==> src/rtl/mac_window_feeder.sv <==
// mac_window_feeder: buffers IN_DIM-element vectors in a small FIFO and places each one into an
// OUT_DIM-element output window at a sliding element offset that advances by STRIDE per window.
// Optional build macro MAC_WINDOW_HOLD_EN: lanes outside the placed slice keep the previous
// window (cleared on start); when undefined those lanes read as zero.
module mac_window_feeder #(
  parameter int unsigned DATA_WIDTH = 8,
  parameter int unsigned IN_DIM     = 3,
  parameter int unsigned OUT_DIM    = 8,
  parameter int unsigned STRIDE     = 1,
  parameter int unsigned DEPTH      = 4
) (
  input  logic                              clk,
  input  logic                              rst,
  input  logic                              start,
  input  logic                              in_valid,
  output logic                              in_ready,
  input  logic                              in_last,
  input  logic [IN_DIM*DATA_WIDTH-1:0]      in_vector,
  output logic                              out_valid,
  input  logic                              out_ready,
  output logic [OUT_DIM*DATA_WIDTH-1:0]     out_vector,
  output logic [$clog2(OUT_DIM):0]          out_offset,
  output logic                              busy,
  output logic                              all_done
);

  localparam int unsigned InW    = IN_DIM * DATA_WIDTH;
  localparam int unsigned OutW   = OUT_DIM * DATA_WIDTH;
  localparam int unsigned OffW   = $clog2(OUT_DIM) + 1;
  localparam int unsigned PtrW   = $clog2(DEPTH);
  localparam int unsigned CntW   = PtrW + 1;
  localparam int unsigned MaxOff = OUT_DIM - IN_DIM;

  typedef enum logic [1:0] {StIdle, StRun, StDrain, StDone} state_e;

  state_e            state_q;
  logic [InW-1:0]    mem_q [DEPTH];
  logic [PtrW-1:0]   wr_ptr_q, rd_ptr_q;
  logic [CntW-1:0]   count_q;
  logic [OffW-1:0]   off_q, off_d;
  logic [OutW-1:0]   out_vector_q;
  logic [OffW-1:0]   out_offset_q;
  logic              out_valid_q;
  logic              push, pop;
  logic [31:0]       shamt;
  logic [OutW-1:0]   head_ext, lane_mask, placed, win_d;

  assign in_ready   = (state_q == StRun) && (count_q < CntW'(DEPTH));
  assign push       = in_valid && in_ready;
  assign pop        = (count_q != '0) && (!out_valid_q || out_ready);
  assign out_valid  = out_valid_q;
  assign out_vector = out_vector_q;
  assign out_offset = out_offset_q;
  assign busy       = (state_q != StIdle);
  assign all_done   = (state_q == StDone);

  // FIFO storage; contents need no reset since count_q gates every read
  always_ff @(posedge clk) begin
    if (push) mem_q[wr_ptr_q] <= in_vector;
  end

  // FIFO pointers and occupancy; push and pop together leave the count unchanged
  always_ff @(posedge clk or posedge rst) begin
    if (rst) begin
      wr_ptr_q <= '0;
      rd_ptr_q <= '0;
      count_q  <= '0;
    end else begin
      if (push) wr_ptr_q <= wr_ptr_q + PtrW'(1);
      if (pop)  rd_ptr_q <= rd_ptr_q + PtrW'(1);
      if (push && !pop)      count_q <= count_q + CntW'(1);
      else if (!push && pop) count_q <= count_q - CntW'(1);
    end
  end

  // Next window offset: restart at zero on start, advance by STRIDE per pop, wrap past the end
  always_comb begin
    off_d = off_q;
    if (state_q == StIdle && start) begin
      off_d = '0;
    end else if (pop) begin
      if (int'(off_q) + STRIDE > MaxOff) off_d = '0;
      else                              off_d = off_q + OffW'(STRIDE);
    end
  end

  // Place the FIFO head at the current offset within the window
  always_comb begin
    shamt                = 32'(off_q) * DATA_WIDTH;
    head_ext             = '0;
    head_ext[InW-1:0]    = mem_q[rd_ptr_q];
    lane_mask            = '0;
    lane_mask[InW-1:0]   = '1;
    placed               = head_ext << shamt;
`ifdef MAC_WINDOW_HOLD_EN
    win_d = (out_vector_q & ~(lane_mask << shamt)) | placed;
`else
    win_d = placed;
`endif
  end

  // Run-control FSM together with the registered output window
  always_ff @(posedge clk or posedge rst) begin
    if (rst) begin
      state_q      <= StIdle;
      off_q        <= '0;
      out_vector_q <= '0;
      out_offset_q <= '0;
      out_valid_q  <= 1'b0;
    end else begin
      off_q <= off_d;
      unique case (state_q)
        StIdle: begin
          if (start) begin
            state_q <= StRun;
`ifdef MAC_WINDOW_HOLD_EN
            out_vector_q <= '0;
`endif
          end
        end
        StRun:   if (push && in_last) state_q <= StDrain;
        StDrain: if (count_q == '0 && !out_valid_q) state_q <= StDone;
        StDone:  state_q <= StIdle;
        default: state_q <= StIdle;
      endcase
      if (pop) begin
        out_vector_q <= win_d;
        out_offset_q <= off_q;
        out_valid_q  <= 1'b1;
      end else if (out_ready) begin
        out_valid_q  <= 1'b0;
      end
    end
  end

endmodule

==> config.mk <==
export PLATFORM = asap7
export DESIGN_NAME = mac_window_feeder
export DESIGN_NICKNAME = d
export VERILOG_FILES = /design/src/rtl/mac_window_feeder.sv
export SDC_FILE = /design/constraint.sdc
export NUM_CORES = 1
export LEC_CHECK = 0
export ABC_AREA = 1
export BUFFER_PORTS_ARGS = -buffer_cell BUFx2_ASAP7_75t_R
export CORE_UTILIZATION = 25
export CORNER = TC
export DETAILED_ROUTE_END_ITERATION = 10
export PLACE_DENSITY_LB_ADDON = 0.05
export SLEW_MARGIN = 20
export SYNTH_ARGS = -nofsm -noshare
export SYNTH_HDL_FRONTEND = slang
export SYNTH_SLANG_ARGS = --single-unit
==> constraint.sdc <==
# times in ps, capacitances in fF
create_clock -name clk -period 804 [get_ports clk]
set_input_delay 80.4 -clock clk [delete_from_list [all_inputs] [get_ports clk]]
set_output_delay 80.4 -clock clk [all_outputs]
set_load 1 [all_outputs]
==> reports/metrics.yaml, run 1 <==
outcome:
  status: "completed"
cts:
  clock_latency_ps: 85
  clk_path_buf_depth: 2
  cts_root_buf: "BUFx8"
  cts.sinks: 176
  cts_buffers: 17
  cts_setup_buffers: 0
  cts_tree: "built"
  htreeDepth: 4
  cts_resized: 0
  clkTransAtPathRegs_ps: 13
  holdBufCountCts: 0
timing:
  setup_slack_ps: 339
  rsz0062_at_grt: "false"
  max_freq_ghz: 2.15
  final-hold-violation-count: 0
  fin_skew_ps: 8.18
  setup_viol: 0
  tightest_slew_ps: 220
  tns_ps: 0
  relSlewSlack_pct: 31.4
  drv_slew: 0
  finalCritPeriodShare_pct: 57.8
  period_minus_slack_ps: 465
grt:
  grt_usage_pct: 6.56
  grt_pass1_vias: 7839
  grt_start_max_net_pins: 91
  grt_pass1_wl_mm: 4.96
  grt-ovfl-total: 0
logic_synthesis:
  synth_cells: 1027
  synth_top_area_cell: "DFFASRHQNx1"
  syn-cell-area_um2: 137
  yosys_warnings: 1
  yosys_most_used_dff: "DFFHQNx1"
  avgSynthCellArea_um2: 0.133
  ys_seq_area_share_pct: 42.5
  netlist.area_leader.share_pct: 22.1
  async_reset_ff_share_pct: 45.5
  ys_top_cells_by_area: "DFFASRHQNx1, DFFHQNx1, NOR2x1"
  ys_top_cells_by_count: "NOR2x1, INVx1, NAND2x1, DFFHQNx1, OAI21x1"
  synth-seq-cells: 176
  yosysUniqueCellTypes: 34
  yosysMostFrequentCell: "NOR2x1"
die:
  start_util_pct: 25.2
  io_pins: 102
  fp.dieW_um: 25.4
  row_count: 86
  dieArea_um2: 646
  design.core.area_um2: 543
  dieHeight_um: 25.4
cells_and_area:
  finalNetCount: 1204
  design_area_um2: 153
  drive_above_1_share_pct: 22.8
  fillers: 2630
  area_delta_synth_final_pct: 11.7
  stdcell_count: 1358
  diodes: 0
route:
  via_per_inst: 6.32
  drt_pass1_iterations: 5
  drc: 0
  ant_nets: 0
  routed_wl_mm: 3.37
  dr.first_iter.drc_count: 96
  wl_m3_mm: 1.53
  wl_per_cell_um: 2.48
  vias: 8578
  m2_length_mm: 1.59
  top_layer: "M5"
  wl_m4_um: 155
power_and_ir_drop:
  cellLeakagePower_nw: 113
  combPwrFrac_pct: 50.1
  peakVddDrop_mv: 1.94
  power.density_nw_per_um2: 10200
  clkPwrFrac_pct: 18.7
  p_total_mw: 1.56
  sw_frac_of_total_pct: 42.0
  pwr-share-seq_pct: 31.2
  p_int_uw: 907
  switching_power_uw: 658
worst_hold_path:
  hold_class: "in -> reg"
  min_from: "out_ready"
placement:
  placed_cell_area_um2: 145
  hpwl_mm: 2.36
  port_buffers: 100
  gp_congestion: 0.523
  place_inst: 1325
  dp_worst_setup_slack_ps: 341
worst_setup_path:
  slowest_stage: "DFFASRHQNx1"
  path_cells: "INVx1 -> NAND2x1 -> NOR2x1 -> AOI21x1 -> OAI21x1"
  critPathMaxFanout: 18
  cp_slowest_stage_delay_ps: 149
  reg2reg_slack_ps: 339
  required_ps: 876
  cp_top_family: "flip-flops"
  endpoint_kind: "flop"
  r2r-start: "off_q[1]"
  worstSetupPathType: "reg -> reg"
  cp_num_buf_inv: 1
  arrival_ps: 537
  startpoint: "off_q[1]"
  cp-start-kind: "flop"
flow_run:
  drv_cap: 0
-- path summary, 6_finish.rpt --
check / to / cells past startpoint
min: out_valid / 2
max in group asynchronous: out_vector[49] / 3
max reg2reg: out_vector[23] / 5
min in group asynchronous: out_offset[2] / 2
max: out_vector[23] / 5
min reg2reg: out_valid / 1
-- power by group through the flow --
stage / sequential (mW) / combinational (mW) / clock (mW)
final: 0.488 / 0.784 / 0.292
after global routing: 0.495 / 0.840 / 0.309
after CTS: 0.489 / 0.796 / 0.300
after detailed placement: 0.495 / 0.794 / 0
after global placement: 0.496 / 0.793 / 0
after floorplan: 0.479 / 0.664 / 0
-- cell families after synthesis --
kind of cell / after synthesis / synth area share (%)
AO/OA/AOI/OAI: 288 / 23.3
XOR/XNOR: 7 / 0.819
adder cells (fa/ha/maj): 1 / 0.149
AND/OR/NAND/NOR: 343 / 22.5
flip-flops: 176 / 42.5
buffers and inverters: 210 / 10.7
other: 2 / 0.0638
-- metal layers --
metal,global-route usage (%),vias to the layer above
M2,15.9,4870
M1,-,3410
M7,0,-
M4,2.33,70
M5,1.93,0
M3,12.0,228
M6,0,0
-- placed cells by master, fill, tap and decap left out, types with 2 or more instances in the layout --
master	n
NAND2x1	133
BUFx10	3
NAND2x2	2
INVx2	4
AOI22x1	14
OAI21x1	94
AO22x1	8
AO21x1	46
BUFx4f	2
OA21x2	6
BUFx16f	16
BUFx24	2
DFFHQNx1	96
DFFASRHQNx1	80
AO21x2	60
TIEHIx1	80
NOR2x1	154
AND3x4	5
AND3x1	2
XOR2x2	7
AOI21x1	59
BUFx2	105
INVx1	145
AND2x2	20
INVx3	6
BUFx3	3
OR2x2	24
-- metrics by stage --
step	hold slack, ps	util [%]
floorplan	64.8	-
global placement	67.4	26.8
detailed placement	68.4	26.8
CTS	6.72	28.1
global route	2.73	28.2
finish	10.7	28.2
-- flip-flops by register name (all words and copies together) (netlist names) --
signal and flops:
out_valid 1, out_vector 64, out_offset 3, rd_ptr_q 2
wr_ptr_q 2, state_q 2, off_q 3, count_q 3
mem_q 96
-- area by class of cell --
| type | count | area (um^2) | area share (%) |
|---|---|---|---|
| Tap cell | 172 | 5.02 | 3.27 |
| Timing Repair Buffer | 105 | 8.14 | 5.31 |
| Clock inverter | 3 | 0.219 | 0.143 |
| Sequential cell | 176 | 58.3 | 38.1 |
| Tie cell | 81 | 3.54 | 2.31 |
| Multi-Input combinational cell | 639 | 64.0 | 41.8 |
| Inverter | 153 | 6.88 | 4.49 |
| Clock buffer | 29 | 7.06 | 4.61 |
(Power assumes the default switching activity.)
==> inputs of run 2 (changes only) <==
==> constraint.sdc (replaced) <==
# times in ps, capacitances in fF
create_clock -name clk -period 380 [get_ports clk]
set_input_delay 38 -clock clk [delete_from_list [all_inputs] [get_ports clk]]
set_output_delay 38 -clock clk [all_outputs]
set_load 1 [all_outputs]
==> reports/metrics.yaml, run 2 (synthesis gave the netlist of run 1 again) <==
worst_setup_path:
  critPathMaxFanout: 49
  arrival_ps: 434
  cp-start-kind: "flop"
  cp_slowest_stage_delay_ps: 84
  slowest_stage: "AND3x4"
  endpoint_kind: "flop"
  path_cells: "INVx3 -> AND4x1 -> AND3x4 -> NOR2x1 -> AO21x2"
  cp_top_family: "simple AND/OR/NAND/NOR gates"
  required_ps: 455
  cp_num_buf_inv: 1
  worstSetupPathType: "reg -> reg"
timing:
  tns_ps: 0
  max_freq_ghz: 2.79
  finalCritPeriodShare_pct: 94.4
  fin_skew_ps: 8.12
  rsz0062_at_grt: "false"
  relSlewSlack_pct: 17.6
  period_minus_slack_ps: 359
  tightest_slew_ps: 264
  setup_slack_ps: 21.2
  whs_ps: 7.59
  setup_viol: 0
  final-hold-violation-count: 0
  drv_slew: 0
flow_run:
  drv_cap: 0
placement:
  port_buffers: 100
  placed_cell_area_um2: 148
  place_inst: 1344
  gp_congestion: 0.528
  dp_worst_setup_slack_ps: 40.8
  hpwl_mm: 2.44
die:
  dieArea_um2: 646
  design.core.area_um2: 543
  start_util_pct: 25.2
  fp.dieW_um: 25.4
  dieHeight_um: 25.4
  row_count: 86
  io_pins: 102
route:
  wl_m4_um: 161
  wl_per_cell_um: 2.32
  via_per_inst: 6.11
  routed_wl_mm: 3.32
  drc: 0
  dr.first_iter.drc_count: 98
  drt_pass1_iterations: 3
  wl_m3_mm: 1.50
  ant_nets: 0
  m2_length_mm: 1.59
  vias: 8749
cells_and_area:
  fillers: 2635
  stdcell_count: 1433
  utilization_pct: 29.5
  largest_reg_flops: 96
  mostFrequentLayoutCell: "BUFx2"
  multi_input_area_um2: 64.0
  design_area_um2: 160
  regMostFlops: "mem_q"
  diodes: 0
  final_cell_mix: "BUFx2, NOR2x1, INVx1"
  drive_above_1_share_pct: 27.4
  finalNetCount: 1279
  seq_area_um2: 58.3
  area_delta_synth_final_pct: 16.7
power_and_ir_drop:
  clkPwrFrac_pct: 19.8
  power.density_nw_per_um2: 21100
  p_int_mw: 1.98
  combPwrFrac_pct: 50.1
  sw_frac_of_total_pct: 41.3
  switching_power_mw: 1.39
  cellLeakagePower_nw: 122
  peakVddDrop_mv: 3.83
  p_total_mw: 3.37
  pwr-share-seq_pct: 30.0
cts:
  cts_tree: "built"
  cts.sinks: 176
  clkTransAtPathRegs_ps: 13
  cts_setup_buffers: 0
  clock_latency_ps: 83
  clk_path_buf_depth: 2
  htreeDepth: 4
  cts_buffers: 17
  cts_root_buf: "BUFx8"
outcome:
  status: "completed"
grt:
  grt_pass1_vias: 8012
  grt-ovfl-total: 0
  grt_start_max_net_pins: 65
  grt_pass1_wl_mm: 4.99
  grt_usage_pct: 6.50
worst_hold_path:
  hold_class: "in -> reg"
-- run 2: changes by cell type in the layout (fill, tap and decap cells not counted) --
cell	delta
BUFx4	-1
BUFx6f	+9
BUFx24	+1
BUFx10	+1
BUFx4f	+1
BUFx2	+53
INVx6	+1
BUFx3	+10
-- run 2: path summary, 6_finish.rpt --
kind	start	endpoint	slack [ps]	cells after the start
min	in_vector[13]	mem_q[3][13]	8	3
max reg2reg	state_q[0]	mem_q[2][22]	21	5
max	state_q[0]	mem_q[2][22]	21	5
min in group asynchronous	rst	out_offset[2]	14	4
min reg2reg	out_offset[2]	out_offset[2]	70	2
max in group asynchronous	rst	out_vector[11]	242	5
-- run 2: timing repair --
item / in CTS / in global routing
hold endpoints to repair: 123 / 0
resized for setup: 0 / 0
hold buffers: 57 / 0
setup endpoints to repair: 0 / 0
-- run 2: final cells by class --
cell class | instances | share of cell area [%]
clock buffer | 28 | 4.77
clock inverter | 4 | 0.210
inverter | 153 | 4.30
multi-input combinational | 639 | 40.0
sequential | 176 | 36.5
tap | 172 | 3.14
tie | 81 | 2.21
timing repair buffer | 180 | 8.92
-- run 2: worst min-delay path: stages --
cell    delay [ps]
BUFx2           15
BUFx2           21
AO21x2          25
-- run 2: power groups by stage --
stage	registers, mW	logic [mW]	clock network, mW
finish	1.01	1.69	0.669
detailed placement	1.03	1.71	0
global route	1.03	1.81	0.700
global placement	1.03	1.71	0
floorplan	1.01	1.40	0
CTS	1.02	1.73	0.681
-- run 2: per-layer routing --
layer  vias up  GRT usage [%]  part of all wire, %
M7           -              0                    0
M6           0              0                    0
M5           0           1.57                  2.0
M4          75           2.20                  4.9
M3         218           11.8                   45
M2        4896           16.3                   48
M1        3560              -                    -
==> inputs of run 3 (changes only) <==
==> constraint.sdc (replaced) <==
# times in ps, capacitances in fF
create_clock -name clk -period 380 [get_ports clk]
set_input_delay 57 -clock clk [delete_from_list [all_inputs] [get_ports clk]]
set_output_delay 57 -clock clk [all_outputs]
set_load 1 [all_outputs]
==> reports/metrics.yaml, run 3 (synthesis gave the netlist of run 1 again) <==
worst_setup_path:
  critPathMaxFanout: 49
  cp_num_buf_inv: 1
  path_cells: "INVx3 -> AND4x1 -> AND3x4 -> NOR2x1 -> AO21x2"
  reg2reg_slack_ps: 34
  r2r-start: "state_q[0]"
  cp-start-kind: "flop"
  cp_top_family: "simple AND/OR/NAND/NOR gates"
  arrival_ps: 422
  endpoint_kind: "flop"
  worstSetupPathType: "reg -> reg"
  r2r_cells: 5
  required_ps: 456
  cp_slowest_stage_delay_ps: 79
  slowest_stage: "DFFASRHQNx1"
  r2r-end: "mem_q[2][22]"
  path_depth: 5
grt:
  grt-ovfl-total: 0
  grt_pass1_wl_mm: 4.91
  grt_pass1_vias: 7917
  grt_usage_pct: 6.45
  grt_start_max_net_pins: 65
power_and_ir_drop:
  clkPwrFrac_pct: 19.6
  cellLeakagePower_nw: 120
  combPwrFrac_pct: 50.2
  p_int_mw: 1.97
  pwr-share-seq_pct: 30.2
  sw_frac_of_total_pct: 41.5
  peakVddDrop_mv: 3.84
  power.density_nw_per_um2: 21300
  switching_power_mw: 1.40
timing:
  setup_viol: 0
  max_freq_ghz: 2.89
  finalCritPeriodShare_pct: 91.1
  drv_slew: 0
  period_minus_slack_ps: 346
  setup_slack_ps: 33.7
  tns_ps: 0
  relSlewSlack_pct: 48.6
  rsz0062_at_grt: "false"
  final-hold-violation-count: 0
  tightest_slew_ps: 165
  fin_skew_ps: 12.2
cells_and_area:
  multi_input_area_um2: 64.0
  seq_area_um2: 58.3
  drive_above_1_share_pct: 25.6
  stdcell_count: 1404
  mostFrequentLayoutCell: "NOR2x1"
  diodes: 0
  final_cell_mix: "NOR2x1, INVx1, NAND2x1"
  area_delta_synth_final_pct: 15.1
  finalNetCount: 1250
  largest_reg_flops: 96
  fillers: 2584
  utilization_pct: 29.1
  regMostFlops: "mem_q"
cts:
  cts_tree: "built"
  cts.sinks: 176
  clk_path_buf_depth: 2
  cts_root_buf: "BUFx8"
  htreeDepth: 4
  cts_setup_buffers: 0
  clock_latency_ps: 87
  cts_resized: 0
  cts_buffers: 17
  clkTransAtPathRegs_ps: 13
route:
  dr.first_iter.drc_count: 124
  drt_pass1_iterations: 3
  ant_nets: 0
  drc: 0
  via_per_inst: 6.13
  wl_per_cell_um: 2.34
  routed_wl_mm: 3.29
  vias: 8611
placement:
  gp_congestion: 0.529
  port_buffers: 100
  dp_worst_setup_slack_ps: 46.7
  hpwl_mm: 2.46
  place_inst: 1346
die:
  row_count: 86
  dieHeight_um: 25.4
  io_pins: 102
  fp.dieW_um: 25.4
  start_util_pct: 25.2
  dieArea_um2: 646
  design.core.area_um2: 543
outcome:
  status: "completed"
flow_run:
  drv_cap: 0
worst_hold_path:
  hold_class: "in -> async"
run 3: metal layers:
layer	part of all wire (%)	wire (um)	vias up	global-route usage [%]
M1	-	-	3502	-
M2	49	1610	4816	16.3
M7	0	0	-	0
M3	44	1460	219	11.5
M5	2.4	79	0	1.92
M4	4.4	144	74	2.13
M6	0	0	0	0
run 3: what timing repair did:
action                                  4_1_cts  5_1_grt
endpoints found under the setup margin        0        0
hold endpoints to repair                     57       16
hold buffers                                 20        6
run 3: worst reg2reg max path, stage by stage (launching register included):
cell	delay (ps)
DFFASRHQNx1	79
INVx3	22
AND4x1	68
AND3x4	80
NOR2x1	63
AO21x2	30
run 3: worst max path at each step:
| stage | endpoint | slack [ps] | startpoint |
|---|---|---|---|
| global route | mem_q[2][17] | 25 | state_q[0] |
| detailed placement | mem_q[2][17] | 47 | state_q[0] |
| CTS | mem_q[2][17] | 43 | state_q[0] |
| floorplan | count_q[1] | 110 | state_q[0] |
| global placement | mem_q[2][21] | 48 | state_q[0] |
| finish | mem_q[2][22] | 34 | state_q[0] |
run 3: layout make-up:
type / instances / share of cell area [%]
clock buffer: 28 / 4.76
clock inverter: 4 / 0.231
inverter: 153 / 4.36
multi-input combinational: 639 / 40.5
sequential: 176 / 37.0
tap: 172 / 3.18
tie: 81 / 2.25
timing repair buffer: 151 / 7.72
run 3: per-stage QoR:
step | hold WS, ps | power [mW] | area [um^2]
6_report | 6.97 | 3.36 | 158
3_5_place_dp | 69.6 | 2.75 | 148
4_1_cts | 0.0511 | 3.42 | 157
2_1_floorplan | 53.7 | 2.42 | 141
3_3_place_gp | 68.8 | 2.75 | 148
5_1_grt | 3.45 | 3.53 | 158
run 3: power by group through the flow:
stage | registers (mW) | logic [mW] | clock network [mW]
floorplan | 1.01 | 1.40 | 0
CTS | 1.02 | 1.72 | 0.676
global placement | 1.04 | 1.71 | 0
finish | 1.02 | 1.69 | 0.660
global route | 1.03 | 1.81 | 0.694
detailed placement | 1.03 | 1.71 | 0
